**config.mk**
```make
export PLATFORM = asap7
export DESIGN_NAME = byte_word_rr_scheduler
export DESIGN_NICKNAME = d
export VERILOG_FILES = /design/src/rtl/word8b32b_pkg.sv /design/src/rtl/byte_word_rr_scheduler_rr_arbiter.sv /design/src/rtl/byte_word_rr_scheduler.sv
export SDC_FILE = /design/constraint.sdc
export NUM_CORES = 1
export LEC_CHECK = 0
export BUFFER_PORTS_ARGS = -buffer_cell BUFx2_ASAP7_75t_R
export CAP_MARGIN = 20
export CELL_PAD_IN_SITES_DETAIL_PLACEMENT = 0
export CELL_PAD_IN_SITES_GLOBAL_PLACEMENT = 2
export CORE_ASPECT_RATIO = 0.9
export CORE_UTILIZATION = 31
export CORNER = TC
export CTS_BUF_LIST = BUFx4_ASAP7_75t_R BUFx8_ASAP7_75t_R BUFx16f_ASAP7_75t_R
export DETAILED_ROUTE_END_ITERATION = 8
export PLACE_DENSITY_LB_ADDON = 0.1
export SETUP_SLACK_MARGIN = 30.0
export SLEW_MARGIN = 10
export SYNTH_ARGS = -nofsm -noshare
export SYNTH_HDL_FRONTEND = slang
export SYNTH_SLANG_ARGS = --single-unit
export TNS_END_PERCENT = 100
```
**constraint.sdc**
```tcl
# times in ps, capacitances in fF
create_clock -name clk_4f -period 355 [get_ports clk_4f]
set_clock_uncertainty 10 [all_clocks]
set_input_delay 71 -clock clk_4f [delete_from_list [all_inputs] [get_ports clk_4f]]
set_output_delay 71 -clock clk_4f [all_outputs]
set_load 2 [all_outputs]
```
**src/rtl/word8b32b_pkg.sv**
```systemverilog
// ---------------------------------------------------------------------------
// word8b32b_pkg
// Shared definitions for the byte-to-word path: byte and word widths, bytes
// per packed word, the scheduler state encoding and the source-id width
// derivation used by the round-robin scheduler and its arbiter.
// ---------------------------------------------------------------------------
package word8b32b_pkg;

    localparam int BYTE_W         = 32'sd8;
    localparam int WORD_W         = 32'sd32;
    localparam int BYTES_PER_WORD = 32'sd4;
    localparam int BEAT_W         = 32'sd2;
    localparam int CNT_W          = 32'sd16;

    typedef enum logic [0:0] {
        IDLE  = 1'b0,
        BURST = 1'b1
    } state_e;

    // Source-id width for 2..8 sources; never narrower than one bit.
    function automatic int src_w_f(input int n_src);
        if (n_src > 32'sd4) begin
            return 32'sd3;
        end else if (n_src > 32'sd2) begin
            return 32'sd2;
        end else begin
            return 32'sd1;
        end
    endfunction

endpackage

```
**src/rtl/byte_word_rr_scheduler_rr_arbiter.sv**
```systemverilog
// ---------------------------------------------------------------------------
// rr_arbiter
// Combinational round-robin pick: the first requesting source at or after
// rr_ptr_i (wrapping at N_SRC) wins.
// Ports:
//   req_i     [N_SRC-1:0]  request vector
//   rr_ptr_i  [SRC_W-1:0]  highest-priority source this cycle (< N_SRC)
//   gnt_o     [N_SRC-1:0]  one-hot grant, all zero when nobody requests
//   gnt_id_o  [SRC_W-1:0]  encoded id of the winner
//   gnt_vld_o              some source requested
// ---------------------------------------------------------------------------
module rr_arbiter
    import word8b32b_pkg::*;
#(
    parameter int N_SRC = 4,
    parameter int SRC_W = src_w_f(N_SRC)
) (
    input  logic [N_SRC-1:0] req_i,
    input  logic [SRC_W-1:0] rr_ptr_i,
    output logic [N_SRC-1:0] gnt_o,
    output logic [SRC_W-1:0] gnt_id_o,
    output logic             gnt_vld_o
);

    logic [SRC_W:0]   sum_s;
    logic [SRC_W-1:0] idx_s;
    logic [SRC_W-1:0] id_s;
    logic             vld_s;

    // Scan sources in priority order starting at the pointer; the extra
    // sum bit lets the wrap work for source counts that are not powers of 2.
    always_comb begin
        sum_s = '0;
        idx_s = '0;
        id_s  = '0;
        vld_s = 1'b0;
        for (int k = 0; k < N_SRC; k++) begin
            sum_s = {1'b0, rr_ptr_i} + (SRC_W+1)'(k);
            if (sum_s >= (SRC_W+1)'(N_SRC)) begin
                idx_s = SRC_W'(sum_s - (SRC_W+1)'(N_SRC));
            end else begin
                idx_s = sum_s[SRC_W-1:0];
            end
            if (!vld_s && req_i[idx_s]) begin
                vld_s = 1'b1;
                id_s  = idx_s;
            end else begin
                vld_s = vld_s;
            end
        end
    end

    // Expand the winner into the one-hot grant.
    always_comb begin
        if (vld_s) begin
            gnt_o = N_SRC'(1'b1) << id_s;
        end else begin
            gnt_o = '0;
        end
    end

    assign gnt_id_o  = id_s;
    assign gnt_vld_o = vld_s;

endmodule

```
**src/rtl/byte_word_rr_scheduler.sv**
```systemverilog
// ---------------------------------------------------------------------------
// byte_word_rr_scheduler
// Shares the 8b->32b word packer among N_SRC show-ahead byte FIFOs. One source
// is granted per word and exactly four bytes are drained from it back to back,
// so the packer only ever sees gap-free, non-interleaved bursts of four.
// Re-arbitration happens on the fourth pop, so consecutive words have no bubble.
//
// Ports:
//   clk_4f     in   byte-rate clock
//   reset      in   asynchronous active-low reset
//   enable     in   1 allows new grants; 0 lets the current word finish, then idle
//   req        in   [N_SRC]   source i holds at least four bytes
//   src_data   in   [8*N_SRC] head byte of source i at [8i+7:8i]
//   pop        out  [N_SRC]   combinational one-hot read strobe
//   valid_out  out  registered byte valid to the packer
//   Data_out   out  [8] registered byte to the packer (holds when idle)
//   src_id     out  [SRC_W] registered source of Data_out
//   word_last  out  registered, marks the fourth byte of a word
//   busy       out  a word is in progress
//   word_cnt   out  [16*N_SRC] saturating per-source word counters
//                   (present only when RR_WORD_CNT_EN is defined)
//
// Build option: RR_WORD_CNT_EN adds the word_cnt port and its counters.
// ---------------------------------------------------------------------------
module byte_word_rr_scheduler
    import word8b32b_pkg::*;
#(
    parameter int N_SRC = 4,
    parameter int SRC_W = src_w_f(N_SRC)
) (
    input  logic                    clk_4f,
    input  logic                    reset,
    input  logic                    enable,
    input  logic [N_SRC-1:0]        req,
    input  logic [BYTE_W*N_SRC-1:0] src_data,
    output logic [N_SRC-1:0]        pop,
    output logic                    valid_out,
    output logic [BYTE_W-1:0]       Data_out,
    output logic [SRC_W-1:0]        src_id,
    output logic                    word_last,
    output logic                    busy
`ifdef RR_WORD_CNT_EN
    ,
    output logic [CNT_W*N_SRC-1:0]  word_cnt
`endif
);

    localparam logic [BEAT_W-1:0] LAST_BEAT = 2'd3;

    state_e            state_q, state_d;
    logic [BEAT_W-1:0] beat_q, beat_d;
    logic [SRC_W-1:0]  rr_ptr_q, rr_ptr_d;
    logic [SRC_W-1:0]  gnt_q, gnt_d;

    logic              valid_q;
    logic [BYTE_W-1:0] data_q;
    logic [SRC_W-1:0]  src_id_q;
    logic              word_last_q;

    logic [N_SRC-1:0]  arb_gnt_s;
    logic [SRC_W-1:0]  arb_id_s;
    logic              arb_vld_s;
    logic [SRC_W-1:0]  rr_next_s;
    logic [SRC_W:0]    rr_sum_s;

    logic              pop_vld_s;
    logic [SRC_W-1:0]  pop_id_s;
    logic [N_SRC-1:0]  pop_vec_s;
    logic              last_s;
    logic [BYTE_W-1:0] pop_byte_s;

    rr_arbiter #(
        .N_SRC (N_SRC),
        .SRC_W (SRC_W)
    ) u_arb (
        .req_i     (req),
        .rr_ptr_i  (rr_ptr_q),
        .gnt_o     (arb_gnt_s),
        .gnt_id_o  (arb_id_s),
        .gnt_vld_o (arb_vld_s)
    );

    // Pointer for the next arbitration: one past the winner, wrapping at N_SRC.
    always_comb begin
        rr_sum_s = {1'b0, arb_id_s} + {{SRC_W{1'b0}}, 1'b1};
        if (rr_sum_s >= (SRC_W+1)'(N_SRC)) begin
            rr_next_s = '0;
        end else begin
            rr_next_s = rr_sum_s[SRC_W-1:0];
        end
    end

    // Next-state, beat counting and pop generation.
    always_comb begin
        state_d   = state_q;
        beat_d    = beat_q;
        rr_ptr_d  = rr_ptr_q;
        gnt_d     = gnt_q;
        pop_vld_s = 1'b0;
        pop_id_s  = gnt_q;
        pop_vec_s = '0;
        last_s    = 1'b0;
        case (state_q)
            IDLE: begin
                if (enable && arb_vld_s) begin
                    // First byte is popped in the grant cycle itself.
                    pop_vld_s = 1'b1;
                    pop_id_s  = arb_id_s;
                    pop_vec_s = arb_gnt_s;
                    gnt_d     = arb_id_s;
                    rr_ptr_d  = rr_next_s;
                    beat_d    = 2'd1;
                    state_d   = BURST;
                end else begin
                    state_d   = IDLE;
                end
            end
            BURST: begin
                // The granted source's req is deliberately not consulted here.
                pop_vld_s = 1'b1;
                pop_id_s  = gnt_q;
                pop_vec_s = N_SRC'(1'b1) << gnt_q;
                if (beat_q == LAST_BEAT) begin
                    last_s = 1'b1;
                    if (enable && arb_vld_s) begin
                        // Next word starts on the following cycle at beat 0.
                        gnt_d    = arb_id_s;
                        rr_ptr_d = rr_next_s;
                        beat_d   = 2'd0;
                    end else begin
                        state_d  = IDLE;
                        beat_d   = 2'd0;
                    end
                end else begin
                    beat_d = beat_q + 2'd1;
                end
            end
            default: begin
                state_d = IDLE;
                beat_d  = 2'd0;
            end
        endcase
    end

    // Select the head byte of the source being popped.
    always_comb begin
        pop_byte_s = '0;
        for (int i = 0; i < N_SRC; i++) begin
            if (pop_id_s == SRC_W'(i)) begin
                pop_byte_s = src_data[BYTE_W*i +: BYTE_W];
            end else begin
                pop_byte_s = pop_byte_s;
            end
        end
    end

    // Read strobe is forced low while reset is held.
    always_comb begin
        if (!reset) begin
            pop = '0;
        end else begin
            pop = pop_vec_s;
        end
    end

    // Control state: FSM, beat counter, arbitration pointer and held grant.
    always_ff @(posedge clk_4f or negedge reset) begin
        if (!reset) begin
            state_q  <= IDLE;
            beat_q   <= 2'd0;
            rr_ptr_q <= '0;
            gnt_q    <= '0;
        end else begin
            state_q  <= state_d;
            beat_q   <= beat_d;
            rr_ptr_q <= rr_ptr_d;
            gnt_q    <= gnt_d;
        end
    end

    // One-cycle output stage toward the packer; data and id hold when idle.
    always_ff @(posedge clk_4f or negedge reset) begin
        if (!reset) begin
            valid_q     <= 1'b0;
            data_q      <= 8'h00;
            src_id_q    <= '0;
            word_last_q <= 1'b0;
        end else begin
            valid_q     <= pop_vld_s;
            word_last_q <= last_s;
            if (pop_vld_s) begin
                data_q   <= pop_byte_s;
                src_id_q <= pop_id_s;
            end else begin
                data_q   <= data_q;
                src_id_q <= src_id_q;
            end
        end
    end

    assign valid_out = valid_q;
    assign Data_out  = data_q;
    assign src_id    = src_id_q;
    assign word_last = word_last_q;
    assign busy      = (state_q == BURST);

`ifdef RR_WORD_CNT_EN
    localparam logic [CNT_W-1:0] CNT_MAX = 16'hFFFF;

    logic [CNT_W-1:0] cnt_q [N_SRC];

    // Per-source completed-word counters, saturating, cleared only by reset.
    always_ff @(posedge clk_4f or negedge reset) begin
        if (!reset) begin
            for (int i = 0; i < N_SRC; i++) begin
                cnt_q[i] <= '0;
            end
        end else begin
            for (int i = 0; i < N_SRC; i++) begin
                if (valid_q && word_last_q && (src_id_q == SRC_W'(i)) && (cnt_q[i] != CNT_MAX)) begin
                    cnt_q[i] <= cnt_q[i] + 16'd1;
                end else begin
                    cnt_q[i] <= cnt_q[i];
                end
            end
        end
    end

    for (genvar gi = 0; gi < N_SRC; gi++) begin : g_cnt_out
        assign word_cnt[CNT_W*gi +: CNT_W] = cnt_q[gi];
    end
`endif

endmodule
```
**asap7_excerpts/config.mk**
```make
# Some lines of asap7/config.mk
# A value set with ?= is a default, which the design's own settings replace.
export DONT_USE_CELLS          = *x1p*_ASAP7* *xp*_ASAP7*
export DONT_USE_CELLS          += SDF* ICG*
export IO_PLACER_H             ?= M4
export IO_PLACER_V             ?= M5
export MIN_ROUTING_LAYER       ?= M2
export MIN_CLK_ROUTING_LAYER   ?= M4
export MAX_ROUTING_LAYER       ?= M7
```
**asap7_excerpts/tech.lef**
```lef
# Some lines of asap7/lef/asap7_tech_1x_201209.lef
LAYER M1
  TYPE ROUTING ;
  DIRECTION VERTICAL ;
  PITCH 0.036 ;
  WIDTH 0.018 ;
END M1
LAYER M2
  TYPE ROUTING ;
  DIRECTION HORIZONTAL ;
  WIDTH 0.018 ;
  PITCH 0.045 0.036 ;
END M2
LAYER M3
  TYPE ROUTING ;
  DIRECTION VERTICAL ;
  PITCH 0.036 ;
  WIDTH 0.018 ;
END M3
LAYER M4
  TYPE ROUTING ;
  DIRECTION HORIZONTAL ;
  PITCH 0.048 ;
  WIDTH 0.024 ;
END M4
LAYER M5
  TYPE ROUTING ;
  DIRECTION VERTICAL ;
  PITCH 0.048 ;
  WIDTH 0.024 ;
END M5
LAYER M6
  TYPE ROUTING ;
  DIRECTION HORIZONTAL ;
  PITCH 0.064 ;
  WIDTH 0.032 ;
END M6
LAYER M7
  TYPE ROUTING ;
  DIRECTION VERTICAL ;
  PITCH 0.064 ;
  WIDTH 0.032 ;
  TYPE ROUTING ;
  DIRECTION VERTICAL ;
END M7
# Some lines of asap7/lef/asap7sc7p5t_28_R_1x_220121a.lef
SITE asap7sc7p5t
  CLASS CORE ;
  SIZE 0.054 BY 0.270 ;
END asap7sc7p5t
```
**asap7_excerpts/setRC.tcl**
```tcl
# Some lines of asap7/setRC.tcl
# kohm/um and fF/um, for estimates until the routed wires are extracted.
set_layer_rc -layer M2 -resistance 4.62311E-02 -capacitance 1.84542E-01
set_layer_rc -layer M3 -resistance 3.63251E-02 -capacitance 1.53955E-01
set_layer_rc -layer M4 -resistance 2.03083E-02 -capacitance 1.89434E-01
set_layer_rc -layer M5 -resistance 1.93005E-02 -capacitance 1.71593E-01
set_layer_rc -layer M6 -resistance 1.18619E-02 -capacitance 1.76146E-01
set_layer_rc -layer M7 -resistance 1.25311E-02 -capacitance 1.47030E-01
set_wire_rc -signal -resistance 3.23151E-02 -capacitance 1.73323E-01
set_wire_rc -clock -resistance 5.13971E-02 -capacitance 1.44549E-01
```
**asap7_excerpts/cells.lib**
```liberty
/* Excerpt of the cell library that the flow read, with its values unchanged. It holds, for a
   selection of cell families, the type with the most instances after synthesis of run 1. Some cells
   of the worst setup path after layout of run 1 are included. Some of that path's arcs have their
   delay table, with only the index points near the path's slews and loads. Where several tables fit
   an arc's edges, the slowest sets its delay; tables that set no delay on this path are left out.
   Units and nominal conditions, the same in each file, are given once. Everything else is left out.
   */
/* asap7/lib/NLDM/asap7sc7p5t_AO_RVT_TT_nldm_211120.lib.gz */
library (asap7sc7p5t_AO_RVT_TT_nldm_211120) {
  delay_model : table_lookup;
  capacitive_load_unit (1,ff);
  leakage_power_unit : "1pW";
  time_unit : "1ps";
  voltage_unit : "1V";
  nom_temperature : 25;
  nom_voltage : 0.7;
  operating_conditions (PVT_0P7V_25C) {
    process : 1;
    temperature : 25;
    voltage : 0.7;
  }
  lu_table_template (delay_template_7x7_x1) {
    variable_1 : input_net_transition;
    variable_2 : total_output_net_capacitance;
  }
  cell (AO32x1_ASAP7_75t_R) {
    area : 0.11664;
    pin (Y) {
      direction : output;
      function : "(A1 * A2 * A3) + (B1 * B2)";
      max_capacitance : 46.08;
      timing () {
        related_pin : "B1";
        timing_sense : positive_unate;
        timing_type : combinational;
        when : "(A1 * A2 * !A3 * B2)";
        cell_fall (delay_template_7x7_x1) {
          index_1 ("10, 20");
          index_2 ("0.72, 1.44");
          values ( \
            "29.5465, 33.0748", \
            "32.463, 35.9005" \
          );
        }
      }
    }
    pin (A1) {
      direction : input;
      capacitance : 0.502399;
    }
    pin (A2) {
      direction : input;
      capacitance : 0.416872;
    }
    pin (A3) {
      direction : input;
      capacitance : 0.465327;
    }
    pin (B1) {
      direction : input;
      capacitance : 0.443051;
    }
    pin (B2) {
      direction : input;
      capacitance : 0.401133;
    }
  }
}
/* asap7/lib/NLDM/asap7sc7p5t_INVBUF_RVT_TT_nldm_220122.lib.gz */
library (asap7sc7p5t_INVBUF_RVT_TT_nldm_211120) {
  lu_table_template (delay_template_7x7_x1) {
    variable_1 : input_net_transition;
    variable_2 : total_output_net_capacitance;
  }
  cell (BUFx3_ASAP7_75t_R) {
    area : 0.08748;
    pin (Y) {
      direction : output;
      function : "A";
      max_capacitance : 92.16;
      timing () {
        related_pin : "A";
        timing_sense : positive_unate;
        timing_type : combinational;
        cell_fall (delay_template_7x7_x1) {
          index_1 ("10, 20, 40, 80");
          index_2 ("1.44, 2.88, 5.76");
          values ( \
            "18.3329, 20.5664, 24.3236", \
            "22.0225, 24.2364, 27.9728", \
            "28.2286, 30.5576, 34.4179", \
            "36.802, 39.3076, 43.3931" \
          );
        }
      }
    }
    pin (A) {
      direction : input;
      capacitance : 0.62959;
    }
  }
  cell (INVx1_ASAP7_75t_R) {
    area : 0.04374;
    leakage_power () {
      value : 51.1588;
    }
    pin (Y) {
      direction : output;
      function : "!A";
      max_capacitance : 46.08;
    }
    pin (A) {
      direction : input;
      capacitance : 0.619928;
    }
  }
}
/* asap7/lib/NLDM/asap7sc7p5t_OA_RVT_TT_nldm_211120.lib.gz */
library (asap7sc7p5t_OA_RVT_TT_nldm_211120) {
  lu_table_template (delay_template_7x7_x1) {
    variable_1 : input_net_transition;
    variable_2 : total_output_net_capacitance;
  }
  cell (OA211x2_ASAP7_75t_R) {
    area : 0.11664;
    pin (Y) {
      direction : output;
      function : "(A1 * B * C) + (A2 * B * C)";
      max_capacitance : 92.16;
      timing () {
        related_pin : "A1";
        timing_sense : positive_unate;
        timing_type : combinational;
        cell_fall (delay_template_7x7_x1) {
          index_1 ("5, 10, 20");
          index_2 ("1.44, 2.88");
          values ( \
            "31.6938, 35.6554", \
            "32.9037, 36.8356", \
            "35.2463, 39.199" \
          );
        }
      }
    }
    pin (A1) {
      direction : input;
      capacitance : 0.488092;
    }
    pin (A2) {
      direction : input;
      capacitance : 0.516908;
    }
    pin (B) {
      direction : input;
      capacitance : 0.393812;
    }
    pin (C) {
      direction : input;
      capacitance : 0.404454;
    }
  }
}
/* asap7/lib/NLDM/asap7sc7p5t_SEQ_RVT_TT_nldm_220123.lib */
library (asap7sc7p5t_SEQ_RVT_TT_nldm_220123) {
  lu_table_template (delay_template_7x7) {
    variable_1 : input_net_transition;
    variable_2 : total_output_net_capacitance;
  }
  cell (DFFASRHQNx1_ASAP7_75t_R) {
    area : 0.37908;
    leakage_power () {
      value : 288.555;
    }
    pin (QN) {
      direction : output;
      function : "IQN";
      max_capacitance : 46.08;
      timing () {
        related_pin : "CLK";
        timing_sense : non_unate;
        timing_type : rising_edge;
        cell_fall (delay_template_7x7) {
          index_1 ("20, 40");
          index_2 ("1.44, 2.88");
          values ( \
            "63.2169, 72.3062", \
            "68.8819, 77.9739" \
          );
        }
      }
    }
    pin (CLK) {
      direction : input;
      capacitance : 0.462899;
    }
    pin (D) {
      direction : input;
      capacitance : 0.561679;
    }
    pin (RESETN) {
      direction : input;
      capacitance : 0.73979;
    }
    pin (SETN) {
      direction : input;
      capacitance : 1.07945;
    }
    ff (IQN,IQNN) {
      clear : "!SETN";
      clocked_on : "CLK";
      next_state : "!D";
      preset : "!RESETN";
    }
  }
}
/* asap7/lib/NLDM/asap7sc7p5t_SIMPLE_RVT_TT_nldm_211120.lib.gz */
library (asap7sc7p5t_SIMPLE_RVT_TT_nldm_211120) {
  cell (AND2x2_ASAP7_75t_R) {
    area : 0.08748;
    leakage_power () {
      value : 149.786;
    }
    pin (Y) {
      direction : output;
      function : "(A * B)";
      max_capacitance : 92.16;
    }
    pin (A) {
      direction : input;
      capacitance : 0.483326;
    }
    pin (B) {
      direction : input;
      capacitance : 0.526322;
    }
  }
}
```
* The excerpt's cells in the synthesized netlist of run 1
** Instances and area
- INVx1 :: number 25, area 1.094 um^2
- DFFASRHQNx1 :: number 19, area 7.203 um^2
- AND2x2 :: number 15, area 1.312 um^2
- OA211x2 :: number 7, area 0.816 um^2
- AO32x1 :: number 6, area 0.700 um^2
- BUFx3 :: number 2, area 0.175 um^2
- types not in the excerpt (19) :: number 73, area 8.019 um^2
- total :: number 147, area 19.318 um^2

* Cell delays on the worst setup path of the routed design of run 1
Extracted parasitics: loads include the wires, and delays are computed at the effective capacitance, not at the whole load.
** Start of the path
- Path kind :: reg-to-output
- Clock arrival at the launching flip-flop :: 51.6 ps
** Arc by arc
- DFFASRHQNx1 :: timing arc CLK -> QN, transitions rise -> fall, wire delay to the input 0.0 ps, input transition 21.6 ps, load capacitance 1.88 fF, arc delay 66.4 ps
- BUFx3 :: timing arc A -> Y, transitions fall -> fall, wire delay to the input 0.1 ps, input transition 31.5 ps, load capacitance 1.86 fF, arc delay 26.2 ps
- OA211x2 :: timing arc A1 -> Y, transitions fall -> fall, wire delay to the input 0.1 ps, input transition 9.7 ps, load capacitance 2.42 fF, arc delay 35.4 ps
- OA211x2 :: timing arc A2 -> Y, transitions fall -> fall, wire delay to the input 0.2 ps, input transition 19.0 ps, load capacitance 1.82 fF, arc delay 36.5 ps
- AO32x1 :: timing arc B1 -> Y, transitions fall -> fall, wire delay to the input 0.1 ps, input transition 16.8 ps, load capacitance 0.63 fF, arc delay 31.1 ps
- AND2x2 :: timing arc B -> Y, transitions fall -> fall, wire delay to the input 0.1 ps, input transition 11.3 ps, load capacitance 0.76 fF, arc delay 19.7 ps
- BUFx3 :: timing arc A -> Y, transitions fall -> fall, wire delay to the input 0.0 ps, input transition 10.3 ps, load capacitance 2.15 fF, arc delay 19.5 ps
** End of the path
- Data arrival time :: 287.2 ps
- Data required time :: 274.0 ps
- Path slack :: -13.2 ps

==> results.json, run 1 <==
{
  "status": "finished, violations left",
  "violations": "negative setup slack",
  "cp-end-kind": "output port",
  "combinationalPowerShare": 0.625,
  "grt_first_pass_wirelength_um": 800,
  "diodes": 0,
  "p_clk_frac": 0.082,
  "htree_levels": 1,
  "cts_sinks": 19,
  "path_max_fanout": 3,
  "holdWs_ps": 19.2,
  "synth-warning-count": 1,
  "worstPathCellList": "BUFx3 -> OA211x2 -> OA211x2 -> AO32x1 -> AND2x2 -> BUFx3",
  "crit_required_ps": 274,
  "fillers": 343,
  "ant_nets": 0,
  "p_seq_frac": 0.293,
  "reg2reg_depth": 7,
  "fin_crit_ps": 368,
  "area_growth_syn_to_layout_pct": 39.4,
  "clk_path_buf_depth": 2,
  "firstDrtPassIters": 3,
  "vias_per_cell": 6.13,
  "fmax_mhz": 2720,
  "die_h_um": 9.49,
  "synthDistinctLibCells": 25,
  "finalPower_uw": 448,
  "wl_um": 515,
  "yosysTopAreaCell": "DFFASRHQNx1",
  "setup_viol": 4,
  "grt_setup_unrepaired": "yes",
  "r2r_slack_ps": 41,
  "cpPeakStageDelay_ps": 66,
  "clk_latency_ps": 52,
  "cts_root_buf": "BUFx4",
  "cts_buffers": 3,
  "drv_cap": 0,
  "switchingPower_uw": 175,
  "netlist_area_um2": 19.3,
  "crit_path_start_kind": "register",
  "die_area_um2": 97.9,
  "dp.cells": 278,
  "synthCells": 147,
  "holdCritPathClass": "input port to asynchronous set/reset pin",
  "worst_pin_slew_ps": 98.5,
  "gp_congestion": 0.534,
  "relSlewSlack": 0.692,
  "yosysTopAreaCellShare": 0.373,
  "switching_share": 0.390,
  "die_x_um": 10.3,
  "synthTopCellsByArea": "DFFASRHQNx1 37%, AND2x2 6.8%, AO221x1 6.0%",
  "regToRegStartpoint": "rr_ptr_q[0]$_DFFE_PN0P_",
  "clkSlewWorstSetupHoldPaths_ps": 23,
  "synth-seq-cells": 19,
  "coreArea_um2": 60.2,
  "num_rows": 27,
  "postSynthAreaPerCell_um2": 0.131,
  "port_buffers": 55,
  "final_cells": 286,
  "wl_per_cell_um": 1.80,
  "r2r-end": "Data_out[4]$_DFFE_PN0P_",
  "fin_ws_ps": -13.2,
  "dpl.hpwl_um": 396,
  "synth_flop_cell": "DFFASRHQNx1",
  "drv_slew": 0,
  "worst-endpoint-arrival_ps": 287,
  "drc": 0,
  "critPathSlowestCell": "DFFASRHQNx1",
  "num_io_pins": 56,
  "initialDrtViolationCount": 46,
  "tritoncts": "built",
  "grt_usage": 0.0653,
  "async_reset_ff_frac": 1.00,
  "drive_gt1_frac": 0.491,
  "p_leak_uw": 0.0188,
  "finalCritPeriodShare": 1.04,
  "ys_seq_area_frac": 0.373,
  "vdd_drop_max_v": 0.00323,
  "hold_viol": 0,
  "pre_cts_ws_ps": 0.847,
  "grt_pass1_vias": 1789,
  "grt_max_degree": 24,
  "gr-total-overflow": 0,
  "crit_start": "rr_ptr_q[1]$_DFFE_PN0P_",
  "internal_power_uw": 273,
  "critPathKind": "register to output port",
  "nets": 272,
  "powerDensity_mw_per_mm2": 16600,
  "cp-endpoint": "pop[3]",
  "floorplan.initialDensity": 0.321,
  "num_vias": 1754
}
## sequential cells by signal, indices dropped and copies added (netlist names)
| name | flops |
|---|---|
| beat_q | 2 |
| Data_out | 8 |
| src_id | 2 |
| word_last | 1 |
| gnt_q | 2 |
| rr_ptr_q | 2 |
| valid_out | 1 |
| busy | 1 |
## layer usage
layer  GRT usage  wire (µm)
M2         0.138        204
M3         0.130        237
M4        0.0190         33
M5        0.0305         39
M6             0          0
M7             0          0
## Yosys cell counts, types with 2 or more instances
cell type	count
BUFx3	2
NOR2x1	4
AO21x1	5
NAND2x1	7
OR3x1	10
AND2x2	15
DFFASRHQNx1	19
OA211x2	7
BUFx2	3
OA21x2	8
AO22x2	6
AOI22x1	2
AO22x1	6
OAI21x1	4
OR2x2	3
AO221x1	8
INVx1	25
AO32x1	6
## through the flow
step / TNS, ps / instance area (µm²) / util
after detailed placement: 0 / 26.1 / 0.433
after floorplan: 0 / 20.1 / -
after global routing: -76.8 / 26.9 / 0.447
after global placement: 0 / 26.1 / 0.433
final: -41.7 / 26.9 / 0.447
after CTS: -47.1 / 26.8 / 0.444
## repair_timing
| item | CTS | global route |
|---|---|---|
| pin swaps | 7 | 1 |
| hold endpoints to repair | 0 | 0 |
| setup buffers | 3 | 1 |
| gates resized for setup | 3 | 3 |
| setup endpoints to repair | 5 | 5 |
| hold buffers | 0 | 0 |
## placed cells by master (no fill, tap or decap)
master	n
AND2x2	15
AND3x2	1
AO21x1	5
AO221x1	8
AO22x1	6
AO22x2	6
AO32x1	6
AOI211x1	1
AOI21x1	1
AOI22x1	2
BUFx2	51
BUFx3	16
BUFx4	3
BUFx6f	1
DFFASRHQNx1	19
INVx1	24
INVx2	2
NAND2x1	7
NOR2x1	4
NOR3x1	1
OA211x2	7
OA21x2	8
OAI21x1	4
OR2x2	3
OR3x1	10
OR4x1	1
TIEHIx1	19
XNOR2x2	1
## layout make-up
| cell class | count | area (µm²) | share of cell area |
|---|---|---|---|
| clock buffers | 3 | 0.306 | 0.0114 |
| clock inverters | 1 | 0.0583 | 0.00217 |
| inverters | 25 | 1.11 | 0.0411 |
| multi-input cells | 97 | 10.6 | 0.393 |
| flip-flops and latches | 19 | 7.20 | 0.267 |
| well taps | 54 | 1.57 | 0.0585 |
| tie cells | 19 | 0.831 | 0.0309 |
| repair buffers | 68 | 5.26 | 0.195 |
## logic make-up after synthesis
family,Yosys count,share of synthesized area
xor gates and xnor gates,1,0.00830
AOI/OAI and AO/OA,54,0.344
other,1,0.00226
and+or+nand+nor,42,0.195
buffers and inverters,30,0.0770
DFF,19,0.373
## worst min-delay path by stage
stage	to	slack [ps]	cells past startpoint
floorplan	Data_out[0]$_DFFE_PN0P_	40	0
global placement	gnt_q[0]$_DFFE_PN0P_	59	1
detailed placement	gnt_q[0]$_DFFE_PN0P_	60	1
CTS	rr_ptr_q[1]$_DFFE_PN0P_	21	1
global route	rr_ptr_q[1]$_DFFE_PN0P_	21	1
finish	src_id[1]$_DFFE_PN0P_	19	1
## worst max-delay path: cells and delay by family (launching register included)
family / cells / cell delay (ps)
simple gates: 1 / 20
compound gates: 3 / 103
buf+inv: 2 / 46
flops: 1 / 66
## power groups by stage
stage | clock network (µW) | registers [µW] | logic, µW
6_report | 36.9 | 131 | 280
5_1_grt | 40.1 | 133 | 295
4_1_cts | 38.2 | 131 | 278
3_5_place_dp | 0 | 134 | 268
3_3_place_gp | 0 | 134 | 267
2_1_floorplan | 0 | 131 | 207
(Power assumes the default switching activity.)
==> run 2, diff against run 1 <==
--- a/config.mk
+++ b/config.mk
@@ -14,7 +14,7 @@
 export CORNER = TC
 export CTS_BUF_LIST = BUFx4_ASAP7_75t_R BUFx8_ASAP7_75t_R BUFx16f_ASAP7_75t_R
 export DETAILED_ROUTE_END_ITERATION = 8
-export PLACE_DENSITY_LB_ADDON = 0.1
+export PLACE_DENSITY = 0.9
 export SETUP_SLACK_MARGIN = 30.0
 export SLEW_MARGIN = 10
 export SYNTH_ARGS = -nofsm -noshare
==> constraint.sdc (replaced) <==
# times in ps, capacitances in fF
create_clock -name clk_4f -period 355 [get_ports clk_4f]
set_clock_uncertainty 10 [all_clocks]
set_input_delay 0 -clock clk_4f [delete_from_list [all_inputs] [get_ports clk_4f]]
set_output_delay 0 -clock clk_4f [all_outputs]
set_load 2 [all_outputs]
==> run 2 against run 1 <==
  * The run now ends clean
  * Core utilization increased by 4.8 points
  * Sequential power about the same
  * Clock-buffer cell count unchanged
  * Via count increased by 9.7%
  * Total power increased by 2.6%
  * Worst setup slack improved by 54 ps
  * Global-route usage increased by 0.17 points
  * Maximum frequency increased by 17%
  * Wire length increased by 2.1%
  * Non-clock buffer count increased by 43
  * Flip-flop and latch count unchanged
  * Critical endpoint is now Data_out[0]$_DFFE_PN0P_
  * Largest cell class unchanged
==> results.json, run 2 (synthesized netlist as in run 1, its figures left out) <==
{
  "vias_per_cell": 5.85,
  "largest_register_ff_count": 8,
  "switching_share": 0.381,
  "cpPeakStageDelay_ps": 68,
  "fin_ws_ps": 40.3,
  "final_cells": 329,
  "num_rows": 27,
  "num_io_pins": 56,
  "wl_per_cell_um": 1.60,
  "clk_path_buf_depth": 2,
  "grt_pass1_vias": 1939,
  "finalPower_uw": 460,
  "crit_family": "compound AO/OA/AOI/OAI gates",
  "port_buffers": 55,
  "die_x_um": 10.3,
  "coreArea_um2": 60.2,
  "grt_setup_unrepaired": "no",
  "nets": 315,
  "vdd_drop_max_v": 0.00312,
  "combinationalPowerShare": 0.634,
  "drive_gt1_frac": 0.575,
  "grt_first_pass_wirelength_um": 845,
  "die_h_um": 9.49,
  "drv_slew": 0,
  "worst_pin_slew_ps": 86.1,
  "setup_tns_ps": 0,
  "cts_sinks": 19,
  "firstDrtPassIters": 4,
  "p_clk_frac": 0.079,
  "path_max_fanout": 8,
  "critPathKind": "register to register",
  "cpMostUsedCell": "OA211x2",
  "finalCritPeriodShare": 0.886,
  "fmax_mhz": 3180,
  "p_seq_frac": 0.287,
  "layout.cells.most_common": "BUFx2",
  "tritoncts": "built",
  "num_vias": 1925,
  "clk_latency_ps": 52,
  "switchingPower_uw": 175,
  "holdWs_ps": 2.58,
  "cp-end-kind": "register",
  "cts_buffers": 3,
  "holdCritPathClass": "input port to asynchronous set/reset pin",
  "cts_root_buf": "BUFx4",
  "hold_viol": 0,
  "area_growth_syn_to_layout_pct": 54.3,
  "floorplan.initialDensity": 0.321,
  "crit_required_ps": 394,
  "ant_nets": 0,
  "grt_usage": 0.0670,
  "fin_crit_ps": 315,
  "wl_um": 526,
  "worstPathCellList": "INVx1 -> OA211x2 -> OA211x2 -> AO32x2 -> AO221x1 -> BUFx2 -> AO22x2",
  "die_area_um2": 97.9,
  "pre_cts_ws_ps": 53.6,
  "internal_power_uw": 285,
  "dpl.hpwl_um": 375,
  "htree_levels": 1,
  "status": "completed",
  "p_leak_uw": 0.0209,
  "gr-total-overflow": 0,
  "dp.cells": 271,
  "drc": 0,
  "diodes": 0,
  "gp_congestion": 0.541,
  "setup_viol": 0,
  "critPathBufInv": 2,
  "worst-endpoint-arrival_ps": 354,
  "crit_path_start_kind": "register",
  "drv_cap": 0,
  "critPathSlowestCell": "DFFASRHQNx1",
  "relSlewSlack": 0.731,
  "initialDrtViolationCount": 32,
  "final_cell_mix": "109 x BUFx2, 25 x INVx1, 19 x DFFASRHQNx1, 19 x TIEHIx1, 15 x AND2x2",
  "clkSlewWorstSetupHoldPaths_ps": 23,
  "powerDensity_mw_per_mm2": 15400,
  "grt_max_degree": 20
}
-- run 2: final timing paths --
check / startpoint / endpoint / slack [ps] / cells after the start
worst max register to register: rr_ptr_q[1]$_DFFE_PN0P_ / Data_out[0]$_DFFE_PN0P_ / 40 / 7
worst min register to register: gnt_q[0]$_DFFE_PN0P_ / gnt_q[0]$_DFFE_PN0P_ / 58 / 1
min in group clk_4f: src_data[11] / Data_out[3]$_DFFE_PN0P_ / 3 / 5
worst max-delay path: rr_ptr_q[1]$_DFFE_PN0P_ / Data_out[0]$_DFFE_PN0P_ / 40 / 7
max in group asynchronous: reset / src_id[0]$_DFFE_PN0P_ / 306 / 4
worst min-delay path: reset / word_last$_DFF_PN0_ / 3 / 4
-- run 2: power by group through the flow --
stage                     logic [µW]  clock network [µW]  registers, µW
after floorplan                  207                   0            131
after detailed placement         259                   0            134
after global routing             307                39.2            134
after CTS                        291                37.8            132
final                            291                36.5            132
after global placement           258                   0            134
-- run 2: area by class of cell --
type | count | area, µm²
Fill cell | 352 | 30.4
Clock inverter | 1 | 0.0583
Inverter | 25 | 1.09
Clock buffer | 3 | 0.306
Multi-Input combinational cell | 97 | 10.6
Sequential cell | 19 | 7.20
Tap cell | 54 | 1.57
Timing Repair Buffer | 111 | 8.12
Tie cell | 19 | 0.831
-- run 2: stage by stage --
step | util | area (µm²)
2_1_floorplan | - | 20.1
3_3_place_gp | 0.423 | 25.5
3_5_place_dp | 0.423 | 25.5
4_1_cts | 0.494 | 29.8
5_1_grt | 0.495 | 29.8
6_report | 0.495 | 29.8
-- run 2: tightest hold or removal path, stage by stage --
cell and delay, ps:
BUFx2 13, BUFx2 16, BUFx2 22, BUFx2 49
-- run 2: what timing repair did --
action,in CTS,in global routing
setup endpoints to repair,0,8
gates resized for setup,0,2
hold buffers,54,0
hold endpoints to repair,31,0
setup buffers,0,0
-- run 2: per-layer routing --
metal  GRT usage  part of all wire  up-vias  wire [µm]
M7             0                 0        -          0
M6             0                 0        0          0
M5        0.0296             0.082        0         43
M4        0.0239             0.095       44         50
M3         0.131              0.47      134        245
M2         0.142              0.35      983        186
M1             -                 -      764          -
==> run 3, diff against run 2 <==
==> constraint.sdc (replaced) <==
# times in ps, capacitances in fF
create_clock -name clk_4f -period 355 [get_ports clk_4f]
set_clock_uncertainty 10 [all_clocks]
set_input_delay 17.75 -clock clk_4f [delete_from_list [all_inputs] [get_ports clk_4f]]
set_output_delay 17.75 -clock clk_4f [all_outputs]
set_load 2 [all_outputs]
==> run 3 against run 2 <==
  * Total power down 2.4%
  * Die area did not move
  * Critical endpoint is now pop[1]
  * Clock power barely moved
  * Core utilization decreased by 3.8 points
  * Register-to-register slack is essentially flat
  * First-iteration DRC count is 53% higher
  * Largest power group unchanged
  * Via count is 7.7% lower
  * Combinational power fell by 3%
  * Critical path type is now register to output port
  * Sequential power is essentially flat
  * Hold slack improved by 0.34 ps
  * Global-route usage shrank 0.61 points
  * Wire length shrank 8.0%
==> results.json, run 3 (synthesized netlist as in run 1, its figures left out) <==
{
  "cts_buffers": 3,
  "grt_first_pass_wirelength_um": 758,
  "fin_crit_ps": 318,
  "worst_pin_slew_ps": 87.5,
  "wl_um": 484,
  "floorplan.initialDensity": 0.321,
  "coreArea_um2": 60.2,
  "vias_per_cell": 5.98,
  "die_h_um": 9.49,
  "crit_path_start_kind": "register",
  "grt_max_degree": 20,
  "area_growth_syn_to_layout_pct": 42.4,
  "tritoncts": "built",
  "r2r_slack_ps": 41,
  "setup_viol": 0,
  "initialDrtViolationCount": 49,
  "final_cells": 297,
  "worstPathCellList": "INVx2 -> OA211x2 -> OA211x2 -> AO32x1 -> AND2x2 -> BUFx2",
  "dp.cells": 271,
  "critPathKind": "register to output port",
  "cpPeakStageDelay_ps": 72,
  "dpl.hpwl_um": 374,
  "drc": 0,
  "place_area_um2": 25.5,
  "largest_register_ff_count": 8,
  "relSlewSlack": 0.727,
  "status": "completed",
  "clk_path_buf_depth": 2,
  "wl_per_cell_um": 1.63,
  "firstDrtPassIters": 3,
  "vdd_drop_max_v": 0.00331,
  "finalCritPeriodShare": 0.897,
  "grt_pass1_vias": 1686,
  "drive_gt1_frac": 0.514,
  "diodes": 0,
  "grt_usage": 0.0609,
  "port_buffers": 55,
  "gp_congestion": 0.536,
  "clkSlewWorstSetupHoldPaths_ps": 21,
  "holdCritPathClass": "input port to register",
  "powerDensity_mw_per_mm2": 16300,
  "cts_root_buf": "BUFx4",
  "path_max_fanout": 4,
  "layout.cells.most_common": "BUFx2",
  "clk_latency_ps": 52,
  "setup_tns_ps": 0,
  "hold_viol": 0,
  "die_area_um2": 97.9,
  "finalPower_uw": 449,
  "drv_cap": 0,
  "num_vias": 1777,
  "cpMostUsedCell": "OA211x2",
  "grt_setup_unrepaired": "no",
  "holdWs_ps": 2.92,
  "drv_slew": 0,
  "htree_levels": 1,
  "gr-total-overflow": 0,
  "die_x_um": 10.3,
  "num_io_pins": 56,
  "final_cell_mix": "73 x BUFx2, 24 x INVx1, 19 x DFFASRHQNx1, 19 x TIEHIx1, 15 x AND2x2",
  "cts_sinks": 19,
  "design_area_um2": 27.5,
  "crit_required_ps": 327,
  "nets": 283,
  "ant_nets": 0,
  "num_rows": 27,
  "p_leak_uw": 0.0188,
  "cp-end-kind": "output port",
  "worst-endpoint-arrival_ps": 291,
  "fmax_mhz": 3140,
  "critPathSlowestCell": "DFFASRHQNx1"
}
[run 3: cell count changes in the layout (fill, tap and decap cells not counted)]
cell	delta
INVx1	-1
AO32x1	+2
INVx2	+1
AO32x2	-2
BUFx2	-36
BUFx3	+4
[run 3: power by group]
group | switching [µW] | leakage (µW) | total [µW] | internal (µW)
sequential | 21.7 | 0.00341 | 132 | 110
clock | 20.3 | 0.000409 | 36.3 | 16.1
combinational | 130 | 0.0150 | 281 | 151
total | 172 | 0.0188 | 449 | 277
[run 3: routing by layer]
metal	GRT usage	wire, µm	up-vias
M1	-	-	700
M2	0.136	200	930
M3	0.112	210	108
M4	0.0243	36	39
M5	0.0247	36	0
M6	0	0	0
M7	0	0	-
[run 3: critical path: cells and delay by family, from the launching register on]
| family | cells | cell delay (ps) |
|---|---|---|
| flip-flops | 1 | 72 |
| AND/OR/NAND/NOR | 1 | 20 |
| buffers and inverters | 2 | 36 |
| AO/OA/AOI/OAI | 3 | 111 |
[run 3: layout make-up]
class | instances | area [µm²]
tie | 19 | 0.831
sequential | 19 | 7.20
clock buffer | 3 | 0.306
fill | 342 | 32.7
timing repair buffer | 79 | 5.85
inverter | 25 | 1.11
clock inverter | 1 | 0.0583
tap | 54 | 1.57
multi-input combinational | 97 | 10.6
[run 3: what timing repair did]
item                       CTS  global route
setup buffers                1             3
gates cloned                 0             0
hold buffers                18             0
hold endpoints to repair    25             0
setup endpoints to repair    3             3
gates resized for setup      1             0
pin swaps                    0             2
[run 3: worst paths after layout]
kind / startpoint / to / cells after the start
min: src_data[27] / Data_out[3]$_DFFE_PN0P_ / 4
max in group asynchronous: reset / rr_ptr_q[1]$_DFFE_PN0P_ / 3
min reg2reg: gnt_q[0]$_DFFE_PN0P_ / gnt_q[0]$_DFFE_PN0P_ / 1
max: rr_ptr_q[1]$_DFFE_PN0P_ / pop[1] / 6
max reg2reg: rr_ptr_q[1]$_DFFE_PN0P_ / Data_out[6]$_DFFE_PN0P_ / 7
min in group asynchronous: reset / beat_q[1]$_DFFE_PN0P_ / 3
[run 3: stage by stage]
| stage | setup slack [ps] | utilization |
|---|---|---|
| finish | 36.7 | 0.457 |
| global route | 30.5 | 0.457 |
| CTS | 31.8 | 0.452 |
| detailed placement | 51.9 | 0.423 |
| global placement | 54.3 | 0.423 |
| floorplan | 68.4 | - |
